### src/rtl/bit_stream_sched_if.sv
// Handshake/data bundle between a word source and the bit-stream scheduler.
// start is a request sampled only while busy=0; busy=1 means the word is owned by the scheduler.
interface bit_stream_sched_if;
  logic       start;
  logic [7:0] data;
  logic       busy;
  logic       bit_out;
  logic       bit_valid;
  logic       match;
  logic [3:0] match_cnt;
  logic       done;
  logic [1:0] dbg_ctrl;
  logic [1:0] dbg_det;

  modport slave (
    input  start,
    input  data,
    output busy,
    output bit_out,
    output bit_valid,
    output match,
    output match_cnt,
    output done,
    output dbg_ctrl,
    output dbg_det
  );

  modport master (
    output start,
    output data,
    input  busy,
    input  bit_out,
    input  bit_valid,
    input  match,
    input  match_cnt,
    input  done,
    input  dbg_ctrl,
    input  dbg_det
  );
endinterface

### src/rtl/bit_stream_sched.sv
// Serializes an 8-bit word LSB first, one bit every DIV clocks, and counts 1011 patterns.
// Define DETECT_CARRY_EN to keep detector state across words.
module bit_stream_sched #(
  parameter int unsigned DIV = 4
) (
  input  logic               clk,
  input  logic               set,
  bit_stream_sched_if.slave  bus
);

  typedef enum logic [1:0] {IDLE = 2'd0, SHIFT = 2'd1, FIN = 2'd2} ctrl_e;
  typedef enum logic [1:0] {S0 = 2'd0, S1 = 2'd1, S2 = 2'd2, S3 = 2'd3} det_e;

  localparam logic [7:0] STEP_RELOAD = 8'(DIV - 1);

  ctrl_e      state_q;
  det_e       det_q, det_d;
  logic       hit_d;
  logic [7:0] sh_q;
  logic [7:0] step_q;
  logic [2:0] idx_q;
  logic       last_q;
  logic       busy_q, bit_out_q, bit_valid_q, match_q, done_q;
  logic [3:0] cnt_q;

  // Mealy detector step for the bit about to leave the shift register.
  always_comb begin
    det_d = det_q;
    hit_d = 1'b0;
    case (det_q)
      S0: det_d = sh_q[0] ? S1 : S0;
      S1: det_d = sh_q[0] ? S1 : S2;
      S2: det_d = sh_q[0] ? S3 : S0;
      S3: begin
        det_d = sh_q[0] ? S1 : S2;
        hit_d = sh_q[0];
      end
      default: det_d = S0;
    endcase
  end

  always_ff @(posedge clk) begin
    if (set) begin
      state_q     <= IDLE;
      det_q       <= S0;
      sh_q        <= '0;
      step_q      <= '0;
      idx_q       <= '0;
      last_q      <= 1'b0;
      busy_q      <= 1'b0;
      bit_out_q   <= 1'b0;
      bit_valid_q <= 1'b0;
      match_q     <= 1'b0;
      done_q      <= 1'b0;
      cnt_q       <= '0;
    end else begin
      bit_valid_q <= 1'b0;
      match_q     <= 1'b0;
      done_q      <= 1'b0;
      if (match_q && cnt_q != 4'd15) begin
        cnt_q <= cnt_q + 4'd1;
      end
      case (state_q)
        IDLE: begin
          if (bus.start) begin
            sh_q    <= bus.data;
            cnt_q   <= '0;
            step_q  <= STEP_RELOAD;
            idx_q   <= '0;
            last_q  <= 1'b0;
            busy_q  <= 1'b1;
            state_q <= SHIFT;
`ifdef DETECT_CARRY_EN
            det_q   <= det_q;
`else
            det_q   <= S0;
`endif
          end
        end
        SHIFT: begin
          // The cycle after the eighth strobe closes the word.
          if (last_q) begin
            state_q <= FIN;
            busy_q  <= 1'b0;
            done_q  <= 1'b1;
          end else if (step_q == 8'd0) begin
            bit_out_q   <= sh_q[0];
            bit_valid_q <= 1'b1;
            sh_q        <= {1'b0, sh_q[7:1]};
            det_q       <= det_d;
            match_q     <= hit_d;
            step_q      <= STEP_RELOAD;
            idx_q       <= idx_q + 3'd1;
            if (idx_q == 3'd7) begin
              last_q <= 1'b1;
            end
          end else begin
            step_q <= step_q - 8'd1;
          end
        end
        FIN: begin
          state_q <= IDLE;
        end
        default: begin
          state_q <= IDLE;
        end
      endcase
    end
  end

  assign bus.busy      = busy_q;
  assign bus.bit_out   = bit_out_q;
  assign bus.bit_valid = bit_valid_q;
  assign bus.match     = match_q;
  assign bus.match_cnt = cnt_q;
  assign bus.done      = done_q;
  assign bus.dbg_ctrl  = state_q;
  assign bus.dbg_det   = det_q;

endmodule

### src/flat_wrapper.sv
// flat-port wrapper written by rule: the top's interface ports become plain ports
module bit_stream_sched_flat 
#(
  parameter int unsigned DIV = 4
)
  (clk, set, bus_start, bus_data, bus_busy, bus_bit_out, bus_bit_valid, bus_match, bus_match_cnt, bus_done, bus_dbg_ctrl, bus_dbg_det);
  bit_stream_sched_if bus_i ();
  input  logic clk;
  input  logic set;
  input wire logic [$bits(bus_i.start)-1:0] bus_start;
  input wire logic [$bits(bus_i.data)-1:0] bus_data;
  output wire logic [$bits(bus_i.busy)-1:0] bus_busy;
  output wire logic [$bits(bus_i.bit_out)-1:0] bus_bit_out;
  output wire logic [$bits(bus_i.bit_valid)-1:0] bus_bit_valid;
  output wire logic [$bits(bus_i.match)-1:0] bus_match;
  output wire logic [$bits(bus_i.match_cnt)-1:0] bus_match_cnt;
  output wire logic [$bits(bus_i.done)-1:0] bus_done;
  output wire logic [$bits(bus_i.dbg_ctrl)-1:0] bus_dbg_ctrl;
  output wire logic [$bits(bus_i.dbg_det)-1:0] bus_dbg_det;
  assign bus_i.start = bus_start;
  assign bus_i.data = bus_data;
  assign bus_busy = bus_i.busy;
  assign bus_bit_out = bus_i.bit_out;
  assign bus_bit_valid = bus_i.bit_valid;
  assign bus_match = bus_i.match;
  assign bus_match_cnt = bus_i.match_cnt;
  assign bus_done = bus_i.done;
  assign bus_dbg_ctrl = bus_i.dbg_ctrl;
  assign bus_dbg_det = bus_i.dbg_det;
  bit_stream_sched #(.DIV(DIV)) u_core (.clk(clk), .set(set), .bus(bus_i));
endmodule
### config.mk
export PLATFORM = ihp-sg13g2
export DESIGN_NAME = bit_stream_sched_flat
export DESIGN_NICKNAME = d
export VERILOG_FILES = /design/src/rtl/bit_stream_sched_if.sv /design/src/rtl/bit_stream_sched.sv /design/src/flat_wrapper.sv
export SDC_FILE = /design/constraint.sdc
export NUM_CORES = 1
export LEC_CHECK = 0
export BUFFER_PORTS_ARGS = -buffer_cell sg13g2_buf_2
export CELL_PAD_IN_SITES_DETAIL_PLACEMENT = 1
export CELL_PAD_IN_SITES_GLOBAL_PLACEMENT = 1
export CORE_AREA = 20 20 118 111
export CTS_CLUSTER_SIZE = 8
export DETAILED_ROUTE_END_ITERATION = 8
export DIE_AREA = 0 0 138 131
export PLACE_DENSITY_LB_ADDON = 0.1
export SLEW_MARGIN = 20
export SYNTH_ARGS = -nofsm -noshare
export SYNTH_HDL_FRONTEND = slang
export SYNTH_SLANG_ARGS = --single-unit
### constraint.sdc
create_clock -name clk -period 1.5 [get_ports clk]
set_clock_uncertainty 0.1 [all_clocks]
set_input_delay 0.375 -clock clk [delete_from_list [all_inputs] [get_ports clk]]
set_output_delay 0.375 -clock clk [all_outputs]
set_load 0.01 [all_outputs]
======== After elaboration in Yosys (flattened, before gate mapping) ========
Cells that the tools add are included.
operators by class
  $add $sub $neg .......................... 3
  multiply operators ...................... 0
  divide/modulo/power cells ............... 0
  $lt $le $gt $ge ......................... 0
  equality and inequality tests ........... 10
  shifts and indexed selects .............. 0
  mux-type cells .......................... 36
  bitwise gates (word level) .............. 4
  reduce and logical (&&, ||, !) cells .... 15
operator list
  kind                 number
  $mux 8               6
  $pmux 8 s2           2
  $mux 2               7
  $mux 4               3
  $mux 1               9
  $mux 3               3
  $reduce_and 3->1     3
  $logic_not 8->1      1
  $pmux 2 s2           2
  $sub 8x1->8 const B  1
  $pmux 2 s3           1
  $pmux 3 s2           1
  $reduce_or 5->1      1
  $add 4x1->4 const B  1
  $eq 2x1->1 const B   2
  $eq 2x2->1 const B   2
  $logic_not 2->1      2
  $ne 2x1->1 const B   2
  $ne 2x2->1 const B   2
  $ne 4x4->1 const B   1
  $not 1->1            4
  $pmux 1 s2           2
  $reduce_and 2->1     2
  $reduce_and 4->1     1
  other kinds (6)      7
storage, ports and cells
  flip-flop bits (word level) ............. 33
  bits in latches ......................... 0
  memory bits (writable) .................. 0
  bits in read-only memories .............. 0
  logic and storage cells ................. 80
  memories kept ........................... 0

======== Logic depth before layout (Yosys ltp) ========
Gate-level depths: netlist of the first run.
  word-level depth ........................ 6
  depth in mapped cells ................... 7
  depth with buffers taken out ............ 4

======== Worst setup path after synthesis of the first run ========
Ideal clock, no wire load.
  kind .................................... input to register
  start point ............................. input bus_start
  end point ............................... register u_core.sh_q[2]
  library setup time ...................... 0.122 ns
  arrival ................................. 0.986 ns
  setup slack ............................. 0.292 ns
  cell stages on the path ................. 5
  buffers on the path ..................... 1
  cells stage by stage .................... nand2b_1 a21o_1 buf_2 nor2_2 mux2_1
on the way
  word-level cells in the longest chain between the ends .. 2
ends and longest elaborated chain
  what                               line                    source
  from (decl)                        flat_wrapper.sv:10      input wire logic [$bits(bus_i.start)-1:0] bus_start;
  $ne 2x2->1 (no source line)        -
  $reduce_and 4->1 (no source line)  -
  to (signal assigned)               bit_stream_sched.sv:66  sh_q <= bus.data;
  to (signal assigned)               bit_stream_sched.sv:89  sh_q <= {1'b0, sh_q[7:1]};
  to (decl)                          bit_stream_sched.sv:19  logic [7:0] sh_q;
No other way between the ends.
A chain may end at the register's enable or synchronous reset.

======== Worst setup path after layout of the first run ========
  start point ............................. register u_core.state_q[1], in the netlist u_core.bus.dbg_ctrl[1]
  end point ............................... register u_core.sh_q[2]
on the way
  word-level cells in the longest chain between the ends .. 3
ends and longest elaborated chain
  what                                                  line                    source
  from (decl)                                           bit_stream_sched.sv:16  ctrl_e state_q;
  from (signal assigned)                                bit_stream_sched.sv:44  state_q <= IDLE;
  from (signal assigned)                                bit_stream_sched.sv:72  state_q <= SHIFT;
  from (signal assigned)                                bit_stream_sched.sv:83  state_q <= FIN;
  $eq 2x1->1 / $logic_not 2->1 (equally long branches)  bit_stream_sched.sv:63  case (state_q)
  $ne 2x2->1 (no source line) (tied with other cells)   -
  $reduce_and 4->1 (no source line)                     -
Several ways; a longest one is shown, not always the timed one.

==> out/summary.txt, run 1 <==
status: finished, final reports clean
Sw Ratio: 19.7%
initial antenna violation count: 0
CTS clk-pin slew, worst paths: 40 ps
crit path time final: 1260 ps
Area after DPL: 3640 sq um
wire per inst: 22.2 microns
via count: 1503
# hold bufs at CTS: 0
share of cells above drive strength 1: 14.6%
Nets: 280
Metal3 wire len: 2910 microns
Mapped Area: 3180 sq um
Peak VDD IR: 2820 uV
Gate Count Post-Synth: 197
clk buf depth: 2
max-slew headroom at the worst pin: 85.5%
RSZ-0062 raised after global routing: no
total grt overflow: 0
Lkg Pwr: 277 nW
XOR/XNOR Fraction of Synth Area: 0%
largest net degree at the start of global routing: 9
post-synthesis sequential area ratio: 50.9%
crit share post-route: 83.7%
Starting Density: 37.5%
Post-CTS Resized: 0
overall global routing resource usage: 5.06%
detailed placement HPWL: 4700 microns
fillers: 621
Worst EP required: 1510 ps
Gate power share: 11.0%
I/O pin count: 24
Post-CTS Setup Inserts: 0
H-tree levels: 3
Crit. End Element: register
Routed WL: 6080 microns
Antenna Cells: 0
simple-gate share of the synthesized area: 27.1%
CTS tree: done
Fin. Hold Viols: 0
Root Buffer: buf_4
floorplan row count: 23
placer congestion estimate: 0.523
drt drc: 0
Cell Count, Final, Fillers Out: 274
DR iter-0 viols: 67
MaxCap Viol Count: 0
die area: 18100 sq um
YS warnings: 1
worst-path maximum fanout: 7
post-synthesis compound-gate area fraction: 12.1%
endpoints failing setup: 0
crit-path cells: nand2b_1, buf_1, buf_1, nand2_1, a21oi_1, mux2_1
first-pass GRT wire length: 10100 microns
Vias/cell: 5.49
synth unique cells: 28
pins over their fanout limit: 0
final slew viol count: 0
max incr delay on CP: 220 ps
largest family of logic cells by synthesized area: simple AND/OR/NAND/NOR gates
Peak Freq: 0.796 GHz
total clock sinks: 33
CP startpoint kind: register
portion of netlist area occupied by mux cells: 4.57%
Flop pwr share: 64.8%
Post-Syn Area per Cell: 16.1 sq um
Sw Pwr: 0.381 mW
Finished Cell Area: 3810 sq um
num tapcells: 0
Worst Max-Slew Pin Slew: 363 ps
Critical Path AT: 1270 ps
P&R area growth vs syn: 19.9%
dpl cells: 258
total power draw: 1.94 mW
HP Class: register to register
FF+latch count, synth: 33
Skew-Pair Late Insertion Delay: 230 ps
number of global-route vias before repair: 1638
I/O Buffers: 23
Metal4 wire len: 38 microns
Slowest cell on crit path: dfrbpq_1
core area: 8470 sq um
DRT Metal2 WL: 3130 microns
TritonCTS Buffers: 9
Setup Total Neg Slack: 0 ps
most frequent CP cell: buf_1
drt pass-1 iters: 4
Pint: 1.56 mW
die width: 138 microns
P per Cell Area: 509 nW/um^2
Die Y: 131 microns
Setup CP Type: register to register
Final ANT Viol Nets: 0
Clk pwr share: 24.2%
[critical path, delay by kind of cell (launching register included)]
kind / cells / cell delay, ps
buffers and inverters: 2 / 390
AND/OR/NAND/NOR: 2 / 240
flip-flops: 1 / 220
multiplexers: 1 / 110
AO/OA/AOI/OAI: 1 / 80
[worst paths after layout]
check	startpoint	end	slack (ps)	cells past startpoint
min	u_core.bus.bit_out	u_core.bus.bit_out	210	2
max	u_core.bus.dbg_ctrl[1]	u_core.sh_q[2]	240	6
min reg2reg	u_core.bus.bit_out	u_core.bus.bit_out	210	2
max reg2reg	u_core.bus.dbg_ctrl[1]	u_core.sh_q[2]	240	6
[logic make-up (layout without fill, tap and decap cells)]
group | after synthesis | count (layout)
buffers and inverters | 22 | 67
and+or+nand+nor | 93 | 93
AOI/OAI and AO/OA | 40 | 40
other | 1 | 33
muxes | 8 | 8
DFF | 33 | 33
[through the flow]
step / worst slack (ps) / hold slack (ps) / util, %
global placement: 164 / 200 / 43.0
detailed placement: 166 / 203 / 43.0
floorplan: 292 / 179 / -
finish: 244 / 209 / 45.0
CTS: 204 / 216 / 45.0
global route: 115 / 213 / 45.0
[Yosys cell counts]
cell type	n	area share, %
a221oi_1	1	0.46
nand2_1	21	4.8
inv_1	11	1.9
a21oi_1	21	6.0
nor4_2	3	2.1
a21o_1	2	0.80
a22oi_1	2	0.68
nor2_1	8	1.8
mux2_1	8	4.6
nor3_1	14	4.0
or2_1	2	0.57
nor2b_1	7	2.0
and4_1	1	0.46
nand4_1	3	1.0
nand2b_1	8	2.3
nand3_1	13	3.7
dfrbpq_1	33	51
nor3_2	1	0.51
a21oi_2	1	0.46
nand3b_1	1	0.40
buf_1	6	1.4
o21ai_1	13	3.7
buf_2	4	1.1
nor4_1	4	1.4
buf_8	1	0.74
and2_1	5	1.4
nor2_2	2	0.68
tiehi	1	0.23
[cells in the final DEF, fill, tap and decap left out, types with 3 or more instances in the layout]
master	synthesis	final
tiehi	1	33
dfrbpq_1	33	33
and2_1	5	5
o21ai_1	13	13
nor2_1	8	8
nand3_1	13	13
buf_2	4	24
buf_4	0	9
nor2b_1	7	7
nand2_1	21	21
nand2b_1	8	8
mux2_1	8	8
nor3_1	14	14
buf_1	6	16
nand4_1	3	3
nor4_1	4	4
nor4_2	3	3
inv_1	11	18
a21oi_1	21	21
[routing by layer]
layer | share of wire, % | track usage (%) | vias up
Metal2 | 52 | 12.2 | 666
Metal1 | - | - | 825
Metal4 | 0.63 | 0 | 0
Metal3 | 48 | 8.48 | 12
Metal5 | 0 | 0 | -
[cell type report]
type | instances | area, sq um | share of cell area [%]
flip-flops and latches | 33 | 1620 | 42.4
multi-input cells | 141 | 1390 | 36.5
repair buffers | 40 | 334 | 8.76
tie cells | 33 | 240 | 6.29
clock buffers | 9 | 131 | 3.43
inverters | 11 | 59.9 | 1.57
clock inverters | 7 | 38.1 | 1.00
[flip-flops by register name (all words and copies together), names as in the netlist, 2 cells and up]
register / cells
u_core.bus.dbg_ctrl: 2
u_core.bus.dbg_det: 2
u_core.bus.match_cnt: 4
u_core.step_q: 8
u_core.idx_q: 3
u_core.sh_q: 8
[power groups by stage]
| stage | sequential [mW] | combinational [mW] | clock (mW) |
|---|---|---|---|
| after floorplan | 1.27 | 0.154 | 0 |
| after global placement | 1.27 | 0.213 | 0 |
| after detailed placement | 1.27 | 0.214 | 0 |
| after CTS | 1.26 | 0.216 | 0.484 |
| after global routing | 1.26 | 0.241 | 0.528 |
| final | 1.26 | 0.213 | 0.469 |
(Power assumes the default switching activity.)
==> run 2, diff against run 1 <==
ABC_AREA = 1   (was default)
CORE_AREA = 20 20 115 109   (was 20 20 118 111)
DIE_AREA = 0 0 135 129   (was 0 0 138 131)
clock period = 1.05 ns   (was 1.5 ns; I/O delays follow)
==> run 2 against run 1 <==
The run now ends with setup timing unresolved. Sequential share of layout area decreased by 2.0 points. Wire length shrank 2.4%. Combinational power up 120%. Critical path type unchanged. Highest routed layer unchanged.
==> out/summary.txt, run 2 <==
status: finished with violations
failing checks: setup timing
overall global routing resource usage: 5.00%
critical path depth: 11
Setup Total Neg Slack: -3740 ps
via count: 1495
Critical Path AT: 1310 ps
Place WS: -191 ps
reg-to-reg critical path startpoint: u_core.step_q[0]
num tapcells: 0
Sw Ratio: 20.7%
CP startpoint kind: register
Cell Count, Final, Fillers Out: 315
ys flop type: dfrbpq_1
total clock sinks: 33
YS warnings: 1
worst r2r dst: u_core.idx_q[1]
Gate Count Post-Synth: 208
top-count cell post-synth: nand2_1
endpoints failing setup: 23
Mapped Area: 3020 sq um
GR Util Metal2: 12.7%
drt drc: 0
I/O pin count: 24
CP Buf/Inv Count: 3
core area: 7860 sq um
Final ANT Viol Nets: 0
commonest non-fill, non-tap cell in the layout: nand2_1
max-slew headroom at the worst pin: 92.5%
DR iter-0 viols: 68
Peak VDD IR: 8940 uV
Slowest cell on crit path: dfrbpq_2
R2R cell count: 11
final slew viol count: 0
Hold WS: 70.6 ps
Finished Cell Area: 4010 sq um
Metal4 usage: 0%
CTS tree: done
crit path from: u_core.step_q[0]
# hold bufs at CTS: 0
Area after DPL: 3740 sq um
P per Cell Area: 740 nW/um^2
Synth area leader: dfrbpq_1
crit path time final: 1300 ps
H-tree levels: 3
total power draw: 2.97 mW
Fin. Hold Viols: 0
initial antenna violation count: 0
Pint: 2.35 mW
Yosys top cell area share: 53.5%
Root Buffer: buf_4
P&R area growth vs syn: 32.8%
crit-path leading delay family: simple AND/OR/NAND/NOR gates
max incr delay on CP: 190 ps
Worst EP required: 1060 ps
largest cells by area after synthesis: dfrbpq_1 54%, nand2_1 12%, a21oi_1 5.4%
die area: 17400 sq um
die width: 135 microns
number of global-route vias before repair: 1625
Lkg Pwr: 222 nW
I/O Buffers: 23
pins over their fanout limit: 0
CP endpoint: u_core.idx_q[1]
Sw Pwr: 0.613 mW
HP Class: primary input to register
Gate power share: 15.8%
largest net degree at the start of global routing: 9
final worst slack: -249 ps
crit-path cells: nor2_2, nand3_1, nor3_2, nand3_1, buf_4, nand2_2, buf_1, buf_2, nand3_1, nand2_1, nor2_1
placer congestion estimate: 0.478
Peak Freq: 0.770 GHz
Post-Syn Area per Cell: 14.5 sq um
drt pass-1 iters: 4
wire per inst: 18.8 microns
first-pass GRT wire length: 9450 microns
post-synthesis sequential area ratio: 53.5%
TritonCTS Buffers: 9
Setup CP Type: register to register
Skew-Pair Late Insertion Delay: 220 ps
Vias/cell: 4.75
MaxCap Viol Count: 0
gr busiest metal: Metal2
Routed WL: 5930 microns
floorplan row count: 22
Flop pwr share: 62.1%
dpl cells: 292
Metal3 GRT Util: 7.94%
total grt overflow: 0
reg-to-reg slack, setup: -250 ps
Worst Max-Slew Pin Slew: 188 ps
worst-path maximum fanout: 4
share of cells above drive strength 1: 22.5%
most frequent cells in the layout: 42 x nand2_1, 33 x tiehi, 32 x inv_1, 32 x buf_2, 30 x dfrbpq_1
Clk pwr share: 22.1%
Starting Density: 38.4%
Commonest cells post-synth: 48 x nand2_1, 33 x dfrbpq_1, 27 x inv_1, 21 x nor2_1, 18 x a21oi_1
FF+latch count, synth: 33
most frequent CP cell: nand3_1
RSZ-0062 raised after global routing: yes
detailed placement HPWL: 4440 microns
clk buf depth: 2
Antenna Cells: 0
synth unique cells: 22
fin util: 51.0%
Die Y: 129 microns
crit share post-route: 124%
CTS clk-pin slew, worst paths: 40 ps
Crit. End Element: register
Nets: 321
==> run 2: cells by family (layout without fill, tap and decap cells) <==
family	Yosys count	count (layout)	synth area share [%]
and+or+nand+nor	105	105	28.2
DFF	33	33	53.5
AOI/OAI and AO/OA	34	34	10.6
other	1	33	0.240
xor gates and xnor gates	2	2	0.961
buffers and inverters	33	108	6.55
==> run 2: how the worst min path moves through the flow <==
stage,end,slack (ps),cells after the start,from
after detailed placement,u_core.sh_q[7],200,2,u_core.sh_q[7]
final,u_core.step_q[2],70,2,set
after global routing,u_core.step_q[2],60,2,set
after floorplan,u_core.sh_q[7],180,2,u_core.sh_q[7]
after CTS,u_core.step_q[2],60,2,set
after global placement,u_core.bus.match_cnt[2],190,2,u_core.bus.match_cnt[2]
==> run 2: cell type report <==
class / instances / area (sq um)
clock buffers: 9 / 131
clock inverters: 7 / 38.1
fillers: 596 / 3850
inverters: 27 / 151
multi-input cells: 141 / 1260
flip-flops and latches: 33 / 1620
tie cells: 33 / 240
repair buffers: 65 / 575
==> run 2: power groups by stage <==
stage,logic (mW),registers (mW),clock network [mW]
floorplan,0.250,1.86,0
global placement,0.420,1.86,0
detailed placement,0.427,1.86,0
CTS,0.449,1.84,0.685
global route,0.532,1.85,0.740
finish,0.470,1.84,0.656
==> run 2: layer usage <==
layer | up-vias | part of all wire (%) | routed length (microns)
Metal1 | 859 | - | -
Metal3 | 10 | 46 | 2730
Metal5 | - | 0 | 0
Metal4 | 0 | 1.3 | 79
Metal2 | 626 | 53 | 3120
==> run 2: what timing repair did <==
action	in CTS	in global routing
gates cloned	0	0
resized for setup	6	8
setup buffers	4	5
hold endpoints to repair	0	0
pin swaps	4	5
endpoints found under the setup margin	25	25
==> run 3, diff against run 2 <==
==> constraint.sdc (replaced) <==
create_clock -name clk -period 1.05 [get_ports clk]
set_clock_uncertainty 0.1 [all_clocks]
set_input_delay 0.21 -clock clk [delete_from_list [all_inputs] [get_ports clk]]
set_output_delay 0.21 -clock clk [all_outputs]
set_load 0.01 [all_outputs]
==> run 3 against run 2 <==
The run still ends with setup timing unresolved. Global-route usage increased by 0.11 points. Sequential share of layout area fell by 1.2 points. Clock power shrank 0.9%. Wire length grew 2.2%. Clock-buffer cell count stayed put. Combinational power increased by 8.7%. Hold slack got worse by 22 ps. Sequential cell count is the same. Final cell count grew 2.5%. Die area unchanged. Register-to-register slack is essentially flat. Sequential power barely moved. Critical path type unchanged. Highest routed layer unchanged.
==> out/summary.txt, run 3 (same netlist as run 2, synthesis figures left out) <==
via count: 1572
CP startpoint kind: register
MaxCap Viol Count: 0
P per Cell Area: 727 nW/um^2
Peak Freq: 0.774 GHz
drt pass-1 iters: 4
Crit. End Element: register
Setup CP Type: register to register
Die Y: 129 microns
core area: 7860 sq um
total grt overflow: 0
P&R area growth vs syn: 36.7%
dpl cells: 294
max-slew headroom at the worst pin: 92.5%
endpoints failing setup: 25
I/O pin count: 24
Nets: 329
fillers: 577
critical path depth: 11
Worst EP required: 1050 ps
Starting Density: 38.4%
floorplan row count: 22
num tapcells: 0
Skew-Pair Late Insertion Delay: 220 ps
worst hold path cell count: 2
overall global routing resource usage: 5.11%
clk buf depth: 2
Critical Path AT: 1300 ps
share of cells above drive strength 1: 25.7%
most frequent CP cell: nand2_2
RSZ-0062 raised after global routing: yes
Fin. Hold Viols: 0
crit share post-route: 123%
Finished Cell Area: 4130 sq um
DR iter-0 viols: 95
crit path time final: 1290 ps
I/O Buffers: 23
pins over their fanout limit: 0
worst-path maximum fanout: 8
status: finished with violations
area of the multi-input gates: 1300 sq um
Root Buffer: buf_4
Vias/cell: 4.87
largest net degree at the start of global routing: 9
detailed placement HPWL: 4470 microns
placer congestion estimate: 0.473
# hold bufs at CTS: 0
Final ANT Viol Nets: 0
first-pass GRT wire length: 9610 microns
R2R cell count: 11
failing checks: setup timing
register area: 1620 sq um
die area: 17400 sq um
CTS tree: done
crit-path leading delay family: simple AND/OR/NAND/NOR gates
Area after DPL: 3760 sq um
Place WS: -242 ps
Routed WL: 6070 microns
Slowest cell on crit path: dfrbpq_2
most frequent cells in the layout: 39 x buf_1, 36 x nand2_1, 33 x tiehi
Lkg Pwr: 219 nW
initial antenna violation count: 0
final worst slack: -242 ps
HP Class: primary input to register
total clock sinks: 33
CTS clk-pin slew, worst paths: 40 ps
Antenna Cells: 0
final slew viol count: 0
crit-path cells: nor2_2, nand3_1, nor3_2, nand3_1, buf_4, nand2_2, nand2_2, buf_8, buf_2, nand2_2, a21oi_2
CP Buf/Inv Count: 3
commonest non-fill, non-tap cell in the layout: buf_1
die width: 135 microns
Cell Count, Final, Fillers Out: 323
drt drc: 0
Peak VDD IR: 6260 uV
max incr delay on CP: 190 ps
Worst Max-Slew Pin Slew: 188 ps
wire per inst: 18.8 microns
H-tree levels: 3
TritonCTS Buffers: 9
number of global-route vias before repair: 1644
==> run 3: cell types whose count changed in the layout (fill, tap and decap cells not counted), sizes merged <==
cell,before,now
buf,74,82
==> run 3: layer usage <==
layer   global-route usage [%]  wire length [microns]  up-vias
Metal4                       0                    212        0
Metal5                       0                      0        -
Metal3                    7.89                   2600       24
Metal1                       -                      -      883
Metal2                    13.2                   3250      665
==> run 3: repair_timing <==
action	CTS	global route
resized for setup	21	10
endpoints found under the setup margin	25	25
setup buffers	9	6
pin swaps	9	5
==> run 3: path summary, 6_finish.rpt <==
path                                         startpoint                      end  slack [ps]
worst max register to register         u_core.step_q[0]    u_core.bus.dbg_det[0]        -240
worst max-delay path                   u_core.step_q[0]    u_core.bus.dbg_det[0]        -240
worst min-delay path                                set   u_core.bus.dbg_ctrl[0]          50
worst min register to register  u_core.bus.match_cnt[2]  u_core.bus.match_cnt[2]         200
==> run 3: where the power goes <==
group | total [mW] | internal (mW) | switching [mW]
clock | 0.650 | 0.334 | 0.316
combinational | 0.511 | 0.231 | 0.280
sequential | 1.84 | 1.81 | 0.0293
total | 3.00 | 2.38 | 0.625
==> run 3: area by class of cell <==
type	instances	area share (%)
clock buffer	9	3.16
clock inverter	7	0.923
inverter	27	3.73
multi-input combinational	141	31.6
sequential	33	39.3
tie	33	5.80
timing repair buffer	73	15.5
==> run 3: stage by stage <==
stage | total power, mW | TNS, ps | hold slack [ps] | util (%)
4_1_cts | 3.01 | -4350 | 34.5 | 51.8
3_5_place_dp | 2.29 | -4300 | 198 | 47.8
5_1_grt | 3.15 | -7280 | 29.7 | 52.5
6_report | 3.00 | -4420 | 48.2 | 52.5
2_1_floorplan | 2.11 | -2850 | 176 | -
3_3_place_gp | 2.28 | -2380 | 194 | 47.8
